**config.mk**
```make
export PLATFORM = ihp-sg13g2
export DESIGN_NAME = serial_bit_feeder
export DESIGN_NICKNAME = d
export VERILOG_FILES = /design/src/rtl/seqdet_pkg.sv /design/src/rtl/serial_bit_feeder.sv
export SDC_FILE = /design/constraint.sdc
export NUM_CORES = 1
export LEC_CHECK = 0
export BUFFER_PORTS_ARGS = -buffer_cell sg13g2_buf_2
export CAP_MARGIN = 20
export CORE_ASPECT_RATIO = 1.2
export CORE_UTILIZATION = 55
export DETAILED_ROUTE_END_ITERATION = 10
export PLACE_DENSITY = 0.84
export SLEW_MARGIN = 20
export SYNTH_ARGS = -nofsm -noshare
export SYNTH_HDL_FRONTEND = slang
export SYNTH_SLANG_ARGS = --single-unit
export TNS_END_PERCENT = 20
```
**constraint.sdc**
```tcl
create_clock -name clk -period 1.6 [get_ports clk]
set_clock_uncertainty 0.05 [all_clocks]
set_input_delay 0.24 -clock clk [delete_from_list [all_inputs] [get_ports clk]]
set_output_delay 0.24 -clock clk [all_outputs]
set_load 0.02 [all_outputs]
```
**src/rtl/seqdet_pkg.sv**
```systemverilog
// Shared definitions for the bit-serial sequence detectors and their serial feeder.
package seqdet_pkg;

  typedef logic [0:0] feeder_state_t;

  localparam feeder_state_t IDLE  = 1'b0;
  localparam feeder_state_t SHIFT = 1'b1;

  localparam logic SEQDET_IDLE_BIT = 1'b0;

endpackage

```
**src/rtl/serial_bit_feeder.sv**
```systemverilog
// Parallel-to-serial feeder: first bit on x the cycle after accept, WIDTH cycles per word.
// in_ready drops only while the one-entry holding register is full; x has no backpressure.
module serial_bit_feeder
  import seqdet_pkg::*;
#(
  parameter int   WIDTH     = 8,
  parameter bit   MSB_FIRST = 1'b1,
  parameter logic IDLE_BIT  = SEQDET_IDLE_BIT
) (
  input  logic             clk,
  input  logic             reset,
  input  logic [WIDTH-1:0] in_data,
  input  logic             in_valid,
  output logic             in_ready,
  output logic             x,
  output logic             x_valid,
  output logic             busy,
  output logic [15:0]      words_sent
);

  localparam logic [4:0] LAST_CNT = 5'(WIDTH - 1);

  feeder_state_t    state;
  logic [WIDTH-1:0] shift_dat;
  logic [WIDTH-1:0] hold_dat;
  logic [WIDTH-1:0] shift_next;
  logic             hold_full;
  logic [4:0]       bit_cnt;
  logic             accept;
  logic             last_bit;
  logic             out_bit;

  assign in_ready = !hold_full;
  assign accept   = in_valid && in_ready;
  assign last_bit = (state == SHIFT) && (bit_cnt == LAST_CNT);

  // The output end of the shifter is fixed by bit order; data moves toward it.
  generate
    if (MSB_FIRST) begin : g_msb
      assign shift_next = {shift_dat[WIDTH-2:0], 1'b0};
      assign out_bit    = shift_dat[WIDTH-1];
    end else begin : g_lsb
      assign shift_next = {1'b0, shift_dat[WIDTH-1:1]};
      assign out_bit    = shift_dat[0];
    end
  endgenerate

  assign x_valid = (state == SHIFT);
  assign x       = (state == SHIFT) ? out_bit : IDLE_BIT;
  assign busy    = (state == SHIFT) || hold_full;

  always_ff @(posedge clk or posedge reset) begin
    if (reset) begin
      state      <= IDLE;
      shift_dat  <= '0;
      hold_dat   <= '0;
      hold_full  <= 1'b0;
      bit_cnt    <= '0;
      words_sent <= '0;
    end else begin
      case (state)
        IDLE: begin
          if (accept) begin
            shift_dat <= in_data;
            bit_cnt   <= '0;
            state     <= SHIFT;
          end
        end
        default: begin
          if (last_bit) begin
            words_sent <= words_sent + 16'd1;
            bit_cnt    <= '0;
            // A held word wins over a new offer; in_ready is low then anyway.
            if (hold_full) begin
              shift_dat <= hold_dat;
              hold_full <= 1'b0;
            end else if (accept) begin
              shift_dat <= in_data;
            end else begin
              state <= IDLE;
            end
          end else begin
            shift_dat <= shift_next;
            bit_cnt   <= bit_cnt + 5'd1;
            if (accept) begin
              hold_dat  <= in_data;
              hold_full <= 1'b1;
            end
          end
        end
      endcase
    end
  end

endmodule
```
# [Yosys cells after proc, flatten, opt, wreduce, memory -nomap -nowiden]
# Cells that the tools add are included.
[totals] output_inout_bits=20 regBits=39
[op_classes] reduce_logical=9 addsub=2 n_eq_ne=1 n_bitwise=1 n_mux=14
[ops] operator="8-bit two-way mux" n=4
[ops] operator="16-bit by 1-bit adder with 16-bit output (second input constant)" n=1
[ops] operator="5-bit two-way mux" n=3
[ops] operator="1-bit two-way mux" n=7
[ops] operator="5-bit by 1-bit adder with 5-bit output (second input constant)" n=1
[ops] operator="5-bit by 3-bit equality test with 1-bit output (second input constant)" n=1
[ops] operator="2-bit AND reduction" n=2
[ops] operator="2-bit nonzero test" n=2
[ops] operator="3-bit AND reduction" n=1
[ops] operator="1-bit logical AND" n=2
[ops] operator="1-bit zero test" n=1
[ops] operator="1-bit logical OR" n=1
[ops] operator="1-bit inverter" n=1

# [Depth between registers and ports, before layout]
# Gate-level depths: netlist of run 1.
[depth] ltp_word=6 depth_mapped=6

# [Least setup slack after synthesis of run 1]
# Ideal clock, no wire load.
[synth_path] path_kind="register to register" from="reg bit_cnt[0]" to="reg words_sent[15]" required_ps=1425 arrival_time_ps=979 period_less_slack_ps=1153 path_stages_with_launch=7 setup_slack_ps=447 path_buffers=2 cell_sequence="dfrbpq_1 -> nand3_1 -> buf_4 -> or4_1 -> buf_4 -> nor4_1 -> xor2_1"
[synth_between] elab_chain_len=3
[synth_rtl] item="from (decl)" line="serial_bit_feeder.sv:28" text="logic [4:0] bit_cnt;"
[synth_rtl] item="from (signal assigned)" line="serial_bit_feeder.sv:84" text="bit_cnt <= bit_cnt + 5'd1;"
[synth_rtl] item="5-bit by 3-bit equality test with 1-bit output" line="serial_bit_feeder.sv:35" text="assign last_bit = (state == SHIFT) && (bit_cnt == LAST_CNT);"
[synth_rtl] item="1-bit logical AND" line="serial_bit_feeder.sv:35"
[synth_rtl] item="2-bit AND reduction (no line)"
[synth_rtl] item="to (signal assigned)" line="serial_bit_feeder.sv:71" text="words_sent <= words_sent + 16'd1;"
[synth_rtl] item="to (decl)" line="serial_bit_feeder.sv:18" text="output logic [15:0] words_sent"
# Every way passes these cells.
# A chain may end at the register's enable or synchronous reset.

# [Worst setup path in the final report of run 1]
# Ends and elaborated chain as after synthesis.

==> flow_metrics.tcl, run 1 <==
set metrics [dict create \
    status "complete, no violations" \
    yosysWarnings 1 \
    wl_um 5668 \
    cts_sinks 39 \
    numCtsBuffers 9 \
    multiInputGateArea_um2 1334 \
    vias 1403 \
    floorplan.initialDensity_pct 57.37 \
    r2r_cells 4 \
    holdWs_ns 0.1435 \
    r2r_slack_ns 0.15 \
    end_kind "register" \
    hpwl_um 4242 \
    p_clk_share_pct 13.7 \
    grt_max_degree 9 \
    grtUsageTotal_pct 6.602 \
    regArea_um2 1911 \
    die_h_um 121.0 \
    yosysSeqAreaShare_pct 56.38 \
    drtIter0Drc 76 \
    arrival_ns 1.50 \
    core_um2 5908 \
    critPathMaxFanout 7 \
    wl_per_cell_um 25.42 \
    syn_area_um2 3389 \
    fin_crit_sh_pct 90.69 \
    taps 0 \
    crit_start "bit_cnt[0]" \
    place.gp.congestion 0.4744 \
    ys_types 29 \
    row_count 22 \
    p_seq_share_pct 61.5 \
    clock-root-buffer "buf_4" \
    io_buffers 30 \
    setup_viol 0 \
    die_x_um 106.7 \
    hp-class "in2reg" \
    fmax_mhz 689.2 \
    finalSetupTns_ns 0 \
    vdd_ir_drop_max_mv 5.769 \
    syn_avg_cell_area_um2 18.93 \
    clock_path_buffers 2 \
    diodes 0 \
    postCtsSetupBuffers 0 \
    leakage_nw 149.1 \
    drv_fanout 0 \
    clkLatencyLatePin_ns 0.23 \
    min_period_ns 1.451 \
    synth_top_area_share_pct 56.38 \
    synth_cells 179 \
    ant_nets 0 \
    cp_slowest_stage_delay_ns 0.34 \
    p_comb_share_pct 24.7 \
    h-tree-depth 3 \
    reg2reg_from "bit_cnt[0]" \
    area_growth_pct 12.42 \
    required_ns 1.64 \
    power.density_nw_per_um2 786.7 \
    hold_buffers 0 \
    io_pins 31 \
    syn-num-nets 190 \
    synth_seq_cells 39 \
    crit_end "words_sent[15]" \
    yosysTopAreaCell "dfrbpq_1" \
    nFillCells 309 \
    dr.pass1.iters 4 \
    overflow 0 \
    slew_viol_final 0 \
    dieArea_um2 12910 \
    synth.area.top_cells "dfrbpq_1, mux2_1, xnor2_1" \
    startpoint_type "register" \
    power_mw 2.997 \
    finalHoldViolations 0 \
    worst_slew_pin_slew_ns 0.3183 \
    clk_pin_slew_ns 0.04 \
    relSlewSlack_pct 87.31 \
    grt_pass1_vias 1416 \
    power.switching_mw 0.7248 \
    rsz0062_at_grt "no" \
    cts_resized 0 \
    synth_ff_type "dfrbpq_1" \
    drive_gt1_share_pct 19.73 \
    rr_endpoint "words_sent[15]" \
    path_cells "nand3_1 > or4_1 > nor4_1 > xor2_1" \
    p_int_mw 2.272 \
    viasPerCell 6.291 \
    cp_slowest_cell "or4_1" \
    route.detailed.drc 0 \
    cap_violations 0 \
    cts_tree "done" \
    critPathKind "reg2reg" \
    grt_pass1_wl_um 8971 \
    antenna_found_initial 0 \
    switching_share_pct 24.18 \
    fin_nets 235 \
]
-- synth_stat cells (2+ instances only) --
master,count
buf_1,6
dfrbpq_1,39
o21ai_1,14
nand4_1,2
xnor2_1,13
xor2_1,3
a21oi_1,7
a22oi_1,9
nand2_1,10
nor2_1,16
or4_1,3
nand2b_1,3
nor4_1,2
mux2_1,14
nand3_1,10
inv_1,10
buf_4,2
and3_1,3
and2_1,2
buf_2,2
-- registers in the layout, indices dropped and copies added (netlist names) --
register and count:
bit_cnt 5, hold_dat 8, hold_full 1, shift_dat 8, words_sent 16, x_valid 1
-- kinds of logic (layout without fill, tap and decap cells) --
family                 after synthesis  count (layout)  synth area share, %
AND/OR/NAND/NOR                     59              59                16.12
flip-flops                          39              39                56.38
XOR/XNOR                            16              16                6.853
multiplexers                        14              14                7.495
buffers and inverters               20              64                4.283
AO/OA/AOI/OAI                       31              31                8.877
-- placed cells by master (no fill, tap or decap), types with 10 or more instances in the layout --
cell      count
dfrbpq_1     39
buf_2        31
nor2_1       16
o21ai_1      14
mux2_1       14
xnor2_1      13
buf_1        13
inv_1        11
nand3_1      10
nand2_1      10
-- power groups by stage --
stage | registers [mW] | clock network [mW] | logic (mW)
2_1_floorplan | 1.85 | 0 | 0.529
3_5_place_dp | 1.86 | 0 | 0.739
4_1_cts | 1.85 | 0.425 | 0.744
6_report | 1.84 | 0.412 | 0.741
5_1_grt | 1.87 | 0.461 | 0.825
3_3_place_gp | 1.85 | 0 | 0.715
-- area by class of cell --
type / instances / area share, %
sequential: 39 / 50.14
inverter: 10 / 1.429
timing repair buffer: 44 / 9.857
clock buffer: 9 / 3.429
multi-input combinational: 120 / 35.00
clock inverter: 1 / 0.1429
-- critical path: cells and delay by family, from the launching register on --
family,cells,cell delay (ns)
simple gates,3,0.86
xor+xnor,1,0.17
flops,1,0.24
-- layer usage --
| metal | up-vias | wire length (µm) | track usage (%) |
|---|---|---|---|
| Metal5 | - | 0 | 0 |
| Metal2 | 632 | 3112 | 17.57 |
| Metal1 | 736 | - | - |
| Metal4 | 0 | 123 | 0 |
| Metal3 | 35 | 2433 | 9.733 |
-- stage by stage --
step / cell area (µm²) / setup WS, ns / util (%) / instances
after floorplan: 3389 / 0.4235 / - / 179
after global placement: 3674 / 0.2882 / 62.19 / 213
after detailed placement: 3674 / 0.1990 / 62.19 / 213
after CTS: 3810 / 0.1748 / 64.50 / 223
after global routing: 3810 / 0.06812 / 64.50 / 223
final: 3810 / 0.1490 / 64.50 / 223
-- how the worst min path moves through the flow --
stage                         startpoint             end  slack (ns)  depth (start not counted)
after floorplan               bit_cnt[4]      bit_cnt[4]        0.23                          1
after global placement    words_sent[15]  words_sent[15]        0.22                          1
after detailed placement   words_sent[5]   words_sent[5]        0.23                          1
after CTS                       in_valid       hold_full        0.13                          3
after global routing            in_valid       hold_full        0.13                          3
final                           in_valid       hold_full        0.14                          3
No activity file was read; power rests on OpenSTA's default activity.
==> inputs of run 2 (changes only) <==
CTS_BUF_LIST = sg13g2_buf_16   (was default)
==> run 2 against run 1 <==
Clock power grew to 2.7 times the previous value; total power up 24%; cell count stayed put; via count shrank 1.2%; sequential share of layout area down 3.4 points.
==> flow_metrics.tcl, run 2 (synthesized netlist as in run 1, its figures left out) <==
set metrics [dict create \
    die_h_um 121.0 \
    dp_slack_ns 0.1990 \
    setup_ws_ns 0.1709 \
    cap_violations 0 \
    arrival_ns 1.40 \
    final_common_cell "dfrbpq_1" \
    crit_end "words_sent[15]" \
    clk_pin_slew_ns 0.02 \
    ant_nets 0 \
    wl_per_cell_um 25.48 \
    fmax_mhz 699.8 \
    reg2reg_from "bit_cnt[0]" \
    critPathKind "reg2reg" \
    die_x_um 106.7 \
    leakage_nw 143.5 \
    power.switching_mw 0.8174 \
    hold_buffers 0 \
    clock_path_buffers 2 \
    relSlewSlack_pct 87.93 \
    area_growth_pct 20.61 \
    row_count 22 \
    multiInputGateArea_um2 1334 \
    cts_tree "done" \
    p_seq_share_pct 50.0 \
    hp-class "in2reg" \
    cts_resized 0 \
    regMostFlops "words_sent" \
    reg_top3 "words_sent x16, hold_dat x8, shift_dat x8" \
    grtUsageTotal_pct 6.668 \
    drtIter0Drc 63 \
    r2r_slack_ns 0.17 \
    p_comb_share_pct 19.9 \
    finalHoldViolations 0 \
    cts_sinks 39 \
    required_ns 1.57 \
    drv_fanout 0 \
    min_period_ns 1.429 \
    largest_register_ffs 16 \
    core_um2 5908 \
    power.density_nw_per_um2 906.5 \
    finalSetupTns_ns 0 \
    dr.pass1.iters 4 \
    grt_max_degree 9 \
    h-tree-depth 3 \
    overflow 0 \
    switching_share_pct 22.06 \
    place.gp.congestion 0.4744 \
    critPathMaxFanout 7 \
    antenna_found_initial 0 \
    nFillCells 272 \
    vdd_ir_drop_max_mv 6.823 \
    grt_pass1_wl_um 8971 \
    end_kind "register" \
    r2r_cells 4 \
    hpwl_um 4242 \
    postCtsSetupBuffers 0 \
    clkLatencyLatePin_ns 0.16 \
    worst_slew_pin_slew_ns 0.3027 \
    numCtsBuffers 9 \
    layout_common_cells "dfrbpq_1, buf_2, nor2_1, o21ai_1, mux2_1" \
    status "complete, no violations" \
    slew_viol_final 0 \
    floorplan.initialDensity_pct 57.37 \
    fin_nets 235 \
    taps 0 \
    io_pins 31 \
    startpoint_type "register" \
    crit_start "bit_cnt[0]" \
    rr_endpoint "words_sent[15]" \
    clock-root-buffer "buf_16" \
    vias 1386 \
    rsz0062_at_grt "no" \
    wl_um 5683 \
    fin_crit_sh_pct 89.32 \
    drive_gt1_share_pct 19.73 \
    dieArea_um2 12910 \
    viasPerCell 6.215 \
    grt_pass1_vias 1412 \
    p_int_mw 2.888 \
    route.detailed.drc 0 \
    io_buffers 30 \
    p_clk_share_pct 30.1 \
    setup_viol 0 \
    regArea_um2 1911 \
    diodes 0 \
]
[run 2: changes by cell type in the layout (fill, tap and decap cells not counted)]
cell,change
buf_16,+9
buf_4,-9
[run 2: final cells by class]
type / count / share of cell area, %
flip-flops and latches: 39 / 46.74
multi-input cells: 120 / 32.62
clock buffers: 9 / 9.987
repair buffers: 44 / 9.188
inverters: 10 / 1.332
clock inverters: 1 / 0.1332
[run 2: per-stage QoR]
step | total power, mW | instances | area (µm²) | util (%) | hold WS [ns]
after floorplan | 2.381 | 179 | 3389 | - | 0.2317
after global placement | 2.564 | 213 | 3674 | 62.19 | 0.2209
after detailed placement | 2.600 | 213 | 3674 | 62.19 | 0.2344
after CTS | 3.729 | 223 | 4088 | 69.20 | 0.2075
after global routing | 3.871 | 223 | 4088 | 69.20 | 0.2201
final | 3.706 | 223 | 4088 | 69.20 | 0.2170
[run 2: worst max-delay path, stage by stage, from the launching register on]
cell,delay (ns)
dfrbpq_1,0.24
nand3_1,0.27
or4_1,0.34
nor4_1,0.23
xor2_1,0.17
[run 2: how the worst min path moves through the flow]
stage                   start              to  cells after the start
3_3_place_gp   words_sent[15]  words_sent[15]                      1
6_report             in_valid       hold_full                      3
4_1_cts              in_valid       hold_full                      3
2_1_floorplan      bit_cnt[4]      bit_cnt[4]                      1
5_1_grt              in_valid       hold_full                      3
3_5_place_dp    words_sent[5]   words_sent[5]                      1
[run 2: power by group through the flow]
stage / Combinational (mW) / Sequential (mW) / Clock [mW]
after global placement: 0.715 / 1.85 / 0
final: 0.737 / 1.85 / 1.12
after CTS: 0.743 / 1.85 / 1.13
after floorplan: 0.529 / 1.85 / 0
after detailed placement: 0.739 / 1.86 / 0
after global routing: 0.824 / 1.88 / 1.17
[run 2: per-layer routing]
metal | routed length, µm | GRT usage, % | vias to the layer above
Metal2 | 3150 | 17.76 | 623
Metal1 | - | - | 734
Metal4 | 125 | 0 | 0
Metal5 | 0 | 0 | -
Metal3 | 2407 | 9.820 | 29
